**src/rtl/audio_mix.sv**
```systemverilog
// audio_mix: PSG channel mixer with stereo panning, beeper/tape injection,
// master gain and per-side first-order sigma-delta DAC outputs.
// A pass runs IDLE -> ACCUM (NCH cycles) -> SCALE -> OUTPUT -> IDLE.
// Build option: define AUDIO_MIX_SATURATE_EN to clamp the mix at full scale
// instead of keeping only its low OUT_W bits.
module audio_mix #(
    parameter int NCH   = 3,
    parameter int IN_W  = 8,
    parameter int OUT_W = 16
) (
    input  logic                  clk50m,
    input  logic                  reset,
    input  logic                  ce_sample,
    input  logic [NCH*IN_W-1:0]   psg_in,
    input  logic [1:0]            stereo_mode,
    input  logic [1:0]            gain,
    input  logic                  ear,
    input  logic                  mic,
    output logic [OUT_W-1:0]      pcm_l,
    output logic [OUT_W-1:0]      pcm_r,
    output logic                  pcm_valid,
    output logic                  busy,
    output logic                  overrun,
    output logic                  aud_left,
    output logic                  aud_right
);
    localparam int IDX_W = $clog2(NCH);
    localparam int ACC_W = IN_W + $clog2(NCH) + 1;
    localparam int MIX_W = OUT_W + 4;
    localparam int SH    = OUT_W - 1 - ACC_W;

    typedef enum logic [1:0] {S_IDLE, S_ACCUM, S_SCALE, S_OUTPUT} state_t;

    state_t                state_q, state_d;
    logic [NCH*IN_W-1:0]   psg_q, psg_d;
    logic [1:0]            mode_q, mode_d;
    logic [1:0]            gain_q, gain_d;
    logic                  ear_q, ear_d, mic_q, mic_d;
    logic [ACC_W-1:0]      acc_l_q, acc_l_d, acc_r_q, acc_r_d;
    logic [IDX_W-1:0]      idx_q, idx_d;
    logic [OUT_W-1:0]      pcm_l_q, pcm_l_d, pcm_r_q, pcm_r_d;
    logic [OUT_W:0]        sd_l_q, sd_l_d, sd_r_q, sd_r_d;

    logic [IN_W-1:0]       ch;
    logic [ACC_W-1:0]      ch_x1, ch_x2, add_l, add_r;
    logic [1:0]            wl, wr;
    logic [MIX_W-1:0]      inj, mix_l, mix_r;
    logic [OUT_W-1:0]      lim_l, lim_r;

    // Per-channel pan weights: a weight of 2 is a hard pan, 1 is centre.
    always_comb begin
        wl = 2'd1;
        wr = 2'd1;
        if (mode_q == 2'b01) begin
            if (idx_q == IDX_W'(0))      begin wl = 2'd2; wr = 2'd0; end
            else if (idx_q == IDX_W'(2)) begin wl = 2'd0; wr = 2'd2; end
        end else if (mode_q == 2'b10) begin
            if (idx_q == IDX_W'(0))      begin wl = 2'd2; wr = 2'd0; end
            else if (idx_q == IDX_W'(1)) begin wl = 2'd0; wr = 2'd2; end
        end
    end

    // Selected channel scaled by its weight, and the mix datapath for SCALE.
    always_comb begin
        ch    = psg_q[int'(idx_q)*IN_W +: IN_W];
        ch_x1 = ACC_W'(ch);
        ch_x2 = ch_x1 << 1;
        add_l = (wl == 2'd2) ? ch_x2 : (wl == 2'd1) ? ch_x1 : '0;
        add_r = (wr == 2'd2) ? ch_x2 : (wr == 2'd1) ? ch_x1 : '0;
        inj   = (ear_q ? (MIX_W'(1) << (OUT_W-3)) : '0)
              + (mic_q ? (MIX_W'(1) << (OUT_W-4)) : '0);
        mix_l = ((MIX_W'(acc_l_q) << SH) + inj) << gain_q;
        mix_r = ((MIX_W'(acc_r_q) << SH) + inj) << gain_q;
    end

`ifdef AUDIO_MIX_SATURATE_EN
    // Clamp anything above full scale.
    always_comb begin
        lim_l = (|mix_l[MIX_W-1:OUT_W]) ? '1 : mix_l[OUT_W-1:0];
        lim_r = (|mix_r[MIX_W-1:OUT_W]) ? '1 : mix_r[OUT_W-1:0];
    end
`else
    // Keep the low bits; overflow wraps.
    logic unused_mix_hi;
    always_comb begin
        lim_l         = mix_l[OUT_W-1:0];
        lim_r         = mix_r[OUT_W-1:0];
        unused_mix_hi = ^{mix_l[MIX_W-1:OUT_W], mix_r[MIX_W-1:OUT_W]};
    end
`endif

    // Next-state and datapath updates. The limited mix is loaded on leaving
    // SCALE so that it is already on pcm_l/pcm_r while OUTPUT flags it valid.
    always_comb begin
        state_d = state_q;
        psg_d   = psg_q;
        mode_d  = mode_q;
        gain_d  = gain_q;
        ear_d   = ear_q;
        mic_d   = mic_q;
        acc_l_d = acc_l_q;
        acc_r_d = acc_r_q;
        idx_d   = idx_q;
        pcm_l_d = pcm_l_q;
        pcm_r_d = pcm_r_q;
        unique case (state_q)
            S_IDLE: if (ce_sample) begin
                psg_d   = psg_in;
                mode_d  = stereo_mode;
                gain_d  = gain;
                ear_d   = ear;
                mic_d   = mic;
                acc_l_d = '0;
                acc_r_d = '0;
                idx_d   = '0;
                state_d = S_ACCUM;
            end
            S_ACCUM: begin
                acc_l_d = acc_l_q + add_l;
                acc_r_d = acc_r_q + add_r;
                if (idx_q == IDX_W'(NCH-1)) state_d = S_SCALE;
                else                        idx_d   = idx_q + IDX_W'(1);
            end
            S_SCALE: begin
                pcm_l_d = lim_l;
                pcm_r_d = lim_r;
                state_d = S_OUTPUT;
            end
            default: state_d = S_IDLE;
        endcase
        // Sigma-delta: carry out of the low OUT_W bits is the output bit.
        sd_l_d = {1'b0, sd_l_q[OUT_W-1:0]} + {1'b0, pcm_l_q};
        sd_r_d = {1'b0, sd_r_q[OUT_W-1:0]} + {1'b0, pcm_r_q};
    end

    // State and datapath registers with synchronous reset.
    always_ff @(posedge clk50m) begin
        if (reset) begin
            state_q <= S_IDLE;
            psg_q   <= '0;
            mode_q  <= '0;
            gain_q  <= '0;
            ear_q   <= 1'b0;
            mic_q   <= 1'b0;
            acc_l_q <= '0;
            acc_r_q <= '0;
            idx_q   <= '0;
            pcm_l_q <= '0;
            pcm_r_q <= '0;
            sd_l_q  <= '0;
            sd_r_q  <= '0;
        end else begin
            state_q <= state_d;
            psg_q   <= psg_d;
            mode_q  <= mode_d;
            gain_q  <= gain_d;
            ear_q   <= ear_d;
            mic_q   <= mic_d;
            acc_l_q <= acc_l_d;
            acc_r_q <= acc_r_d;
            idx_q   <= idx_d;
            pcm_l_q <= pcm_l_d;
            pcm_r_q <= pcm_r_d;
            sd_l_q  <= sd_l_d;
            sd_r_q  <= sd_r_d;
        end
    end

    assign busy      = (state_q != S_IDLE);
    assign pcm_valid = (state_q == S_OUTPUT);
    assign overrun   = ce_sample & busy & ~reset;
    assign pcm_l     = pcm_l_q;
    assign pcm_r     = pcm_r_q;
    assign aud_left  = sd_l_q[OUT_W];
    assign aud_right = sd_r_q[OUT_W];
endmodule

```
**config.mk**
```make
export PLATFORM = asap7
export DESIGN_NAME = audio_mix
export DESIGN_NICKNAME = d
export VERILOG_FILES = /design/src/rtl/audio_mix.sv
export SDC_FILE = /design/constraint.sdc
export NUM_CORES = 1
export LEC_CHECK = 0
export BUFFER_PORTS_ARGS = -buffer_cell BUFx2_ASAP7_75t_R
export CAP_MARGIN = 20
export CELL_PAD_IN_SITES_DETAIL_PLACEMENT = 1
export CELL_PAD_IN_SITES_GLOBAL_PLACEMENT = 1
export CORE_MARGIN = 0.5
export CORE_UTILIZATION = 40
export CORNER = BC
export CTS_CLUSTER_DIAMETER = 20
export DETAILED_ROUTE_END_ITERATION = 7
export PLACE_DENSITY = 0.78
export RECOVER_POWER = 50
export SYNTH_ARGS = -nofsm -noshare
export SYNTH_HDL_FRONTEND = slang
export SYNTH_SLANG_ARGS = --single-unit
```
**constraint.sdc**
```tcl
# times in ps, capacitances in fF
create_clock -name clk50m -period 410 [get_ports clk50m]
set_input_delay 123 -clock clk50m [delete_from_list [all_inputs] [get_ports clk50m]]
set_output_delay 123 -clock clk50m [all_outputs]
set_load 1 [all_outputs]
```
# == After elaboration in Yosys (flattened, before gate mapping) ==
# Index checks and enable logic that the tools add are counted.
# W data, S select, Z words.
# totals
register_bits,122
word_cells,76
output_inout_bits,37
in_bits,33
# classes
mux,27
reduce_logical,8
n_addsub,8
n_bitwise,3
eq_ne,14
shifts,3
# op_table
op,count
$pmux W11 S2,2
$add A16 B16 Y17,2
$add A15 B15 Y16,2
$shl A16 B2 Y16,2
$mux W2,14
$shiftx A24 B6 Y8,1
$add A11 B9 Y11,2
$mux W9,2
$mux W8,2
$add A14 B13 Y15,1
$mux W14,1
$mux W13,1
$eq A2 B2 Y1 const B,6
$mux W11,1
$eq A2 B1 Y1 const B,5
$ne A2 B2 Y1 const B,3
$pmux W2 S3,1
$reduce_and A2 Y1,3
$logic_not A2 Y1,2
$pmux W2 S2,1
$reduce_bool A2 Y1,2
$reduce_and A3 Y1,1
$add A2 B1 Y2 const B,1
$and A1 B1 Y1,2
other kinds (2),3

# == Logic depth before layout (Yosys ltp) ==
# Gate-level depths: netlist of run 1.
# depth
ltp_word,10
ltp_mapped,15
mapped_depth_nobuf,15

# == Least setup slack after synthesis of run 1 ==
# No wires, ideal clock.
# synth_path
kind,register to register
from,register idx_q[0]
to,register acc_r_q[6]
path_buffers,2
stages_incl_launch_ff,15
arrival_ps,327.7
setup_ps,15.1
required_ps,394.9
path_slack_ps,67.2
synth_period_minus_slack_ps,342.8
path_cell_list,DFFHQNx1 > BUFx6f > AND2x2 > AO22x2 > BUFx6f > OA211x2 > OR2x2 > FAx1 > AO31x2 > AO22x1 > AO221x1 > AND4x1 > XNOR2x2 > AO21x1 > OA21x2
# synth_via
elab_chain_cells,10
elab_cells_between_ends,16
cone_classes,1 x add/sub; 4 x eq/ne; 1 x shift; 9 x mux; 1 x reduce/logical
# synth_lines
element,line,source
"start, declared",40,"logic [IDX_W-1:0] idx_q, idx_d;"
"start signal, assigned",161,idx_q <= idx_d;
$eq A2 B1 Y1,59,else if (idx_q == IDX_W'(1)) begin wl = 2'd0; wr = 2'd2; end
$mux W2,59,
$mux W2,58,if (idx_q == IDX_W'(0)) begin wl = 2'd2; wr = 2'd0; end
$mux W2,57,end else if (mode_q == 2'b10) begin
$mux W2,54,if (mode_q == 2'b01) begin
$eq A2 B1 Y1,69,add_r = (wr == 2'd2) ? ch_x2 : (wr == 2'd1) ? ch_x1 : '0;
$mux W8,69,
$mux W9 (*),69,
$add A11 B9 Y11 (*),120,acc_r_d = acc_r_q + add_r;
$pmux W11 S2 (*),106,unique case (state_q)
"end signal, assigned",160,acc_r_q <= acc_r_d;
"end, declared",39,"logic [ACC_W-1:0] acc_l_q, acc_l_d, acc_r_q, acc_r_d;"
# Mark *: on every way between the ends. The rest lies on a longest branch, timed or not.
# A chain may end at the register's enable or synchronous reset.

# == Final worst setup path of run 1 ==
# Same ends and word-level chain as after synthesis.

==> impl_summary.log, run 1 <==
INFO  metric placement_rows = 59
INFO  metric detail-route-antenna-nets = 0
INFO  metric cts.sink_count = roughly 110
INFO  metric synth_comb_area_leader = compound AO/OA/AOI/OAI gates
INFO  metric min_delay_path_depth = 1
INFO  metric layout.area.seq = between 30 and 40 µm²
INFO  metric cell_by_cell_trace_of_the_critical_path = BUFx2 > INVx5 > AO211x2 > AOI21x1 > OR2x2 > FAx1 > AO31x2 > AO22x1 > AO221x1 > AND4x1 > XNOR2x2 > OAI21x1 > OA21x2
INFO  metric setup_violations = 0
INFO  metric synth.cell_area = 103 µm²
INFO  metric reg2reg_depth = 13
INFO  metric clockBufferDepth = 2
INFO  metric worst_pin_slew = approximately 230 ps
INFO  metric regToRegStartpoint = idx_q[0]$_SDFFE_PP0P_
INFO  metric run_status = complete, no violations
INFO  metric cts_resized = 0
INFO  metric ys_top_cells_by_area = DFFHQNx1, OA211x2, NAND2x1
INFO  metric hold_path_class = reg -> reg
INFO  metric relSlewSlack = just under 30%
INFO  metric seq_area_frac_synth = 30.1%
INFO  metric multiInputGateArea = about 63 µm²
INFO  metric final.setup.tns = 0 ps
INFO  metric asyncSetResetFlopFracSynth = 0%
INFO  metric max_freq = 2770 MHz
INFO  metric port_buffers = 61
INFO  metric flow.area_growth_from_synthesis = 6.23%
INFO  metric numCtsBuffers = 9
INFO  metric grt_start_max_net_pins = 75
INFO  metric grt_util_all_layers = about 8.7%
INFO  metric first_global_vias = approximately 6.5k
INFO  metric timing_max_transition_violations_final = 0
INFO  metric synthSimpleGateAreaFrac = 20.6%
INFO  metric drt-wirelength-per-cell = between 2 and 2.5 µm
INFO  metric rrSetupSlack = between 40 and 50 ps
INFO  metric highest_cell_delay_on_the_worst_timing_path = 53 ps
INFO  metric cts_root_buf = BUFx4
INFO  metric hold_path.startpoint = pcm_r[8]$_SDFFE_PP0P_
INFO  metric cp.arrival = 405 ps
INFO  metric floorplan.die.width = about 17 µm
INFO  metric synth_largest_type_area_fraction = between 30% and 40%
INFO  metric p_per_area = 9000 nW/µm²
INFO  metric crit_required = ~450 ps
INFO  metric synth_area_per_cell = about 0.13 µm²
INFO  metric final_cell_count_no_fill = 959
INFO  metric tritoncts = done
INFO  metric leakage = a little over 70 nW
INFO  metric synthCells = between 800 and 900
INFO  metric synthDistinctLibCells = 46
INFO  metric timing.critical_path.to_type = flop
INFO  metric cp_max_fo = 12
INFO  metric worstHoldEndpoint = pcm_r[8]$_SDFFE_PP0P_
INFO  metric initialDrtViolationCount = roughly 170
INFO  metric die-area = 289 µm²
INFO  metric detail_route.drc_violations = 0
INFO  metric io-pin-count = 70
INFO  metric fill_cell_total_of_the_finished_layout = ~1.6k
INFO  metric vdd.ir_drop.worst = 3.22 mV
INFO  metric yosys.area_share.xor_xnor = 8.46%
INFO  metric htree_levels = 3
INFO  metric synth_area_leader_cell = DFFHQNx1
INFO  metric cp_slowest_cell = DFFHQNx1
INFO  metric finalNetCount = 881
INFO  metric clkLatencyLatePin = 53 ps
INFO  metric starting_utilization_of_the_core_area = between 40 and 50%
INFO  metric worst_setup_path_start_kind = flop
INFO  metric via_count = 6935
INFO  metric grt_setup_unrepaired = no
INFO  metric dr.pass1.iters = 4
INFO  metric clkSlewWorstSetupHoldPaths = between 20 and 30 ps
INFO  metric antenna-diode-count = 0
INFO  metric finClkSkew = 4.48 ps
INFO  metric numPlacedInstances = around 940
INFO  metric grt_overflow_total = 0
INFO  metric grt_first_pass_wirelength = about 3200 µm
INFO  metric vias_per_cell = 7.23
INFO  metric drt_wl_total = slightly above 2000 µm
INFO  metric rd_place_congestion = 0.592
INFO  metric drive_gt1_share = ~44%
INFO  metric dp_hpwl = 1550 µm
INFO  metric critical_path_class = reg -> reg
INFO  metric core_region_area = roughly 250 µm²
INFO  metric yosys_most_used_dff = DFFHQNx1
INFO  metric cts.repair_timing.setup_buffer_count = 0
INFO  metric number_of_storage_elements_in_the_synthesis_netlist = 106
INFO  metric timing.rr.end = acc_r_q[6]$_SDFFE_PP0P_
INFO  metric timing.max_cap.violations = 0
INFO  metric period_needed = about 360 ps
INFO  metric post_synth_fa_ha_maj_area_fraction = under 10%
INFO  metric synthesis.yosys.warnings = 1
INFO  metric timing.final.hold_violations = 0
INFO  metric cts.hold.buffers_added = 0
INFO  metric die_h = ~17 µm
INFO  metric synth-compound-area-share = 25.4%
INFO  metric finalCritPeriodShare = between 80% and 90%
-- registers in the layout, summed over array words and instances (netlist names), 11 cells and up --
name	cells
acc_l_q	11
psg_q	24
sd_r_q	13
pcm_r	12
pcm_l	12
sd_l_q	13
acc_r_q	11
-- worst max-delay path by stage --
stage,cells after the start,endpoint,slack (ps),from
2_1_floorplan,14,acc_r_q[6]$_SDFFE_PP0P_,67,idx_q[0]$_SDFFE_PP0P_
3_3_place_gp,12,acc_r_q[6]$_SDFFE_PP0P_,59,idx_q[0]$_SDFFE_PP0P_
3_5_place_dp,13,acc_r_q[6]$_SDFFE_PP0P_,57,idx_q[0]$_SDFFE_PP0P_
4_1_cts,12,acc_r_q[6]$_SDFFE_PP0P_,57,idx_q[0]$_SDFFE_PP0P_
5_1_grt,13,acc_r_q[6]$_SDFFE_PP0P_,38,idx_q[0]$_SDFFE_PP0P_
6_report,13,acc_r_q[6]$_SDFFE_PP0P_,49,idx_q[0]$_SDFFE_PP0P_
-- power breakdown --
group	switching (mW)	total, mW	internal, mW
clock network	0.154	0.225	0.0715
logic	0.155	0.305	0.150
registers	0.0317	0.450	0.418
total	0.341	0.981	0.640
-- layout make-up --
type,count,area share [%]
tap,118,3.16
clock inverter,6,0.803
tie,8,0.321
timing repair buffer,73,4.98
inverter,82,3.36
multi-input combinational,556,58.1
clock buffer,10,0.910
sequential,106,28.4
-- metal layers --
metal / GRT usage, % / routed length, µm / vias up
M5: 1.44 / 33 / 2
M3: 17.8 / 1010 / 258
M4: 1.82 / 102 / 41
M1: - / - / 2764
M2: 20.9 / 889 / 3870
M7: 0 / 0 / -
M6: 0 / 3 / 0
-- cell families (layout without fill, tap and decap cells) --
kind of cell               Yosys count  after routing
and+or+nand+nor                    238            238
DFF                                106            106
other                                1              8
xor gates and xnor gates            54             54
AOI/OAI and AO/OA                  214            214
buffers and inverters              138            171
adders and majority gates           50             50
-- cells in the mapped netlist, drive strengths merged, types with 2 or more instances --
library cell,instances
NAND3,2
MAJ,38
AO221,5
OR4,3
OA21,32
OA211,62
OA222,2
NOR2,35
OR3,23
NAND2,71
AO21,39
AND3,15
AOI21,8
OR2,15
BUF,56
AND4,7
OA33,2
AO31,2
OAI21,16
INV,82
AO22,3
FA,12
DFFHQN,106
AO211,5
XNOR2,29
AOI22,4
AND2,65
AO32,8
AOI211,12
XOR2,25
OAI22,10
-- worst max-delay path: cells and delay by family (launching register included) --
family / cells / cell delay (ps)
buffers and inverters: 2 / 45
AND/OR/NAND/NOR: 2 / 56
flip-flops: 1 / 53
XOR/XNOR: 1 / 30
AO/OA/AOI/OAI: 7 / 135
adder cells (fa/ha/maj): 1 / 30
-- through the flow --
stage	setup WS (ps)	util, %	power, mW	area [µm²]	hold WS, ps
after global routing	37.6	42.9	1.01	109	44.4
after floorplan	67.2	-	0.745	103	39.0
after detailed placement	56.5	42.2	0.769	107	40.8
final	49.3	42.9	0.981	109	42.4
after CTS	56.8	43.0	0.982	109	42.1
after global placement	58.9	42.2	0.767	107	40.5
-- cell usage in the layout (no fill, tap or decap), types with 2 or more instances in the layout --
master / synthesis / final
AO21x1: 39 / 39
AO211x2: 5 / 5
NAND3x1: 2 / 2
DFFHQNx1: 106 / 106
AND2x2: 65 / 65
TIELOx1: 1 / 8
INVx5: 1 / 5
AO22x1: 2 / 2
OA21x2: 32 / 32
AND3x1: 15 / 15
OAI21x1: 16 / 16
OAI22x1: 10 / 10
FAx1: 12 / 12
NAND2x1: 71 / 71
OR3x1: 23 / 23
OA222x2: 2 / 2
BUFx3: 3 / 7
AO31x2: 2 / 2
OA33x2: 2 / 2
XOR2x2: 25 / 25
OA211x2: 62 / 62
AOI21x1: 8 / 8
INVx1: 80 / 80
XNOR2x2: 28 / 28
AOI22x1: 4 / 4
MAJx2: 38 / 38
OR4x1: 3 / 3
NOR2x1: 35 / 35
BUFx2: 47 / 67
AO221x1: 5 / 5
AND4x1: 7 / 7
BUFx4: 0 / 9
AOI211x1: 12 / 12
AO32x1: 8 / 8
OR2x2: 15 / 15
No activity file was read; power rests on OpenSTA's default activity.
==> inputs of run 2 (changes only) <==
--- a/config.mk
+++ b/config.mk
@@ -9,6 +9,7 @@
 export CAP_MARGIN = 20
 export CELL_PAD_IN_SITES_DETAIL_PLACEMENT = 1
 export CELL_PAD_IN_SITES_GLOBAL_PLACEMENT = 1
+export CORE_ASPECT_RATIO = 2
 export CORE_MARGIN = 0.5
 export CORE_UTILIZATION = 40
 export CORNER = BC
==> constraint.sdc (replaced) <==
# times in ps, capacitances in fF
create_clock -name clk50m -period 440 [get_ports clk50m]
set_input_delay 132 -clock clk50m [delete_from_list [all_inputs] [get_ports clk50m]]
set_output_delay 132 -clock clk50m [all_outputs]
set_load 1 [all_outputs]
==> run 2 against run 1 <==
Via count shrank 0.82%. Clock skew decreased by 1.1 ps. Cell count increased by 5.0%. Worst hold slack got worse by 1.5 ps. Fmax fell by 7.5%. Non-clock buffer count is the same. Core utilization grew 1.3 points. Register-to-register slack about the same. Total power grew 2.4%. Final area increased by 2.2%. Sequential cell count did not move. Critical endpoint unchanged. Highest routed layer is now M5.
==> impl_summary.log, run 2 (same netlist as run 1, synthesis figures left out) <==
INFO  metric cp_max_fo = 16 (was 12)
INFO  metric initialDrtViolationCount = 117 (was 167)
INFO  metric dr.pass1.iters = 4 (unchanged)
INFO  metric detail-route-antenna-nets = 0 (unchanged)
INFO  metric layout_common_cells = DFFHQNx1, INVx1, NAND2x1 (unchanged)
INFO  metric period_needed = 390 ps (was 361 ps)
INFO  metric cts.repair_timing.setup_buffer_count = 0 (unchanged)
INFO  metric pre_cts_slack = 50.8 ps (was 56.5 ps)
INFO  metric final_common_cell = DFFHQNx1 (unchanged)
INFO  metric cp.arrival = 432 ps (was 405 ps)
INFO  metric max_freq = 2560 MHz (was 2770 MHz)
INFO  metric p_per_area = 9030 nW/µm² (was 9000 nW/µm²)
INFO  metric cts.sink_count = 106 (unchanged)
INFO  metric run_status = complete, no violations (unchanged)
INFO  metric power_frac_seq = 42.2% (was 45.9%)
INFO  metric first_global_vias = 6760 (was 6464)
INFO  metric rd_place_congestion = 0.558 (was 0.592)
INFO  metric grt_overflow_total = 0 (unchanged)
INFO  metric io-pin-count = 70 (unchanged)
INFO  metric largest_reg_flops = 24 (unchanged)
INFO  metric vdd.ir_drop.worst = 4.06 mV (was 3.22 mV)
INFO  metric switching_share = 30.7% (was 34.8%)
INFO  metric clockBufferDepth = 2 (unchanged)
INFO  metric grt_first_pass_wirelength = 3450 µm (was 3220 µm)
INFO  metric final.setup.tns = 0 ps (unchanged)
INFO  metric timing.final.hold_violations = 0 (unchanged)
INFO  metric flow.area_growth_from_synthesis = 8.53% (was 6.23%)
INFO  metric drt_wl_total = 2190 µm (was 2040 µm)
INFO  metric relSlewSlack = 54.3% (was 29.0%)
INFO  metric grt_start_max_net_pins = 40 (was 75)
INFO  metric starting_utilization_of_the_core_area = 40.7% (was 40.4%)
INFO  metric dp_hpwl = 1750 µm (was 1550 µm)
INFO  metric drive_gt1_share = 44.1% (unchanged)
INFO  metric timing.critical_path.to_type = flop (unchanged)
INFO  metric combPwrFrac = 28.3% (was 31.2%)
INFO  metric timing.max_cap.violations = 0 (unchanged)
INFO  metric leakage = 73.5 nW (was 72.4 nW)
INFO  metric finClkSkew = 3.35 ps (was 4.48 ps)
INFO  metric largest_register = psg_q (unchanged)
INFO  metric die_h = 23.6 µm (was 17.0 µm)
INFO  metric core_region_area = 252 µm² (was 254 µm²)
INFO  metric worst_setup_path_start_kind = flop (unchanged)
INFO  metric setup_ws = 50.0 ps (was 49.3 ps)
INFO  metric finalCritPeriodShare = 88.6% (was 88.0%)
INFO  metric hold_path_class = reg -> reg (unchanged)
INFO  metric tritoncts = done (unchanged)
INFO  metric placement.cell_area = 109 µm² (was 107 µm²)
INFO  metric antenna-diode-count = 0 (unchanged)
INFO  metric htree_levels = 3 (unchanged)
INFO  metric clkSlewWorstSetupHoldPaths = 16 ps (was 26 ps)
INFO  metric floorplan.die.width = 12.3 µm (was 17.0 µm)
INFO  metric drt-wirelength-per-cell = 2.18 µm (was 2.12 µm)
INFO  metric worst_hold_slack = 40.9 ps (was 42.4 ps)
INFO  metric die-area = 291 µm² (was 289 µm²)
INFO  metric postLayoutCellArea = 111 µm² (was 109 µm²)
INFO  metric worst_pin_slew = 146 ps (was 227 ps)
INFO  metric grt_setup_unrepaired = no (unchanged)
INFO  metric clkLatencyLatePin = 45 ps (was 53 ps)
INFO  metric via_count = 6878 (was 6935)
INFO  metric timing_max_transition_violations_final = 0 (unchanged)
INFO  metric p_clk_share = 29.5% (was 23.0%)
INFO  metric detail_route.drc_violations = 0 (unchanged)
INFO  metric cts_root_buf = BUFx8 (was BUFx4)
INFO  metric largest_registers = psg_q (24), sd_l_q (13), sd_r_q (13) (unchanged)
INFO  metric setup_violations = 0 (unchanged)
INFO  metric crit_required = 482 ps (was 455 ps)
INFO  metric p_sw = 0.309 mW (was 0.341 mW)
INFO  metric power_report.internal_total = 0.696 mW (was 0.640 mW)
INFO  metric finalNetCount = 881 (unchanged)
INFO  metric critical_path_class = reg -> reg (unchanged)
INFO  metric grt_util_all_layers = 9.59% (was 8.66%)
INFO  metric cts_resized = 0 (unchanged)
INFO  metric port_buffers = 61 (unchanged)
INFO  metric cts.hold.buffers_added = 0 (unchanged)
INFO  metric numCtsBuffers = 9 (unchanged)
INFO  metric placement_rows = 83 (was 59)
INFO  metric vias_per_cell = 6.83 (was 7.23)
[run 2: worst paths after layout]
check / depth (start not counted) / end / slack, ps / startpoint
worst max-delay path: 13 / acc_r_q[6]$_SDFFE_PP0P_ / 50 / idx_q[0]$_SDFFE_PP0P_
worst min-delay path: 1 / pcm_r[8]$_SDFFE_PP0P_ / 41 / pcm_r[8]$_SDFFE_PP0P_
worst max register to register: 13 / acc_r_q[6]$_SDFFE_PP0P_ / 50 / idx_q[0]$_SDFFE_PP0P_
worst min register to register: 1 / pcm_r[8]$_SDFFE_PP0P_ / 41 / pcm_r[8]$_SDFFE_PP0P_
[run 2: per-stage QoR]
| stage | power [mW] | cells | util (%) |
|---|---|---|---|
| after floorplan | 0.694 | 808 | - |
| after global routing | 1.03 | 1007 | 44.2 |
| after detailed placement | 0.720 | 991 | 43.1 |
| after global placement | 0.718 | 991 | 43.1 |
| after CTS | 1.01 | 1007 | 44.3 |
| final | 1.00 | 1007 | 44.2 |
[run 2: metal layers]
layer / wire length [µm] / vias up / global-route usage [%]
M1: - / 2764 / -
M2: 716 / 3823 / 16.8
M3: 1300 / 238 / 23.4
M4: 87 / 53 / 1.74
M5: 92 / 0 / 3.87
M6: 0 / 0 / 0
M7: 0 / - / 0
[run 2: power by group through the flow]
| stage | combinational [mW] | clock (mW) | sequential [mW] |
|---|---|---|---|
| floorplan | 0.275 | 0 | 0.419 |
| global placement | 0.283 | 0 | 0.435 |
| detailed placement | 0.284 | 0 | 0.436 |
| CTS | 0.284 | 0.302 | 0.424 |
| global route | 0.295 | 0.311 | 0.425 |
| finish | 0.284 | 0.297 | 0.424 |
[run 2: cell type report]
type / instances / area, µm²
Clock buffer: 15 / 2.74
Inverter: 82 / 3.66
Tap cell: 166 / 4.84
Tie cell: 8 / 0.350
Multi-Input combinational cell: 556 / 63.3
Timing Repair Buffer: 73 / 5.39
Clock inverter: 1 / 0.117
Fill cell: 1647 / 140
Sequential cell: 106 / 30.9
[run 2: worst max-delay path, stage by stage (launching register included)]
cell and delay, ps:
DFFHQNx1 72, BUFx3 37, INVx5 14, AO211x2 27
AOI21x1 18, OR2x2 23, FAx1 31, AO31x2 23
AO22x1 19, AO221x1 23, AND4x1 33, XNOR2x2 30
AO21x1 15, OA21x2 16
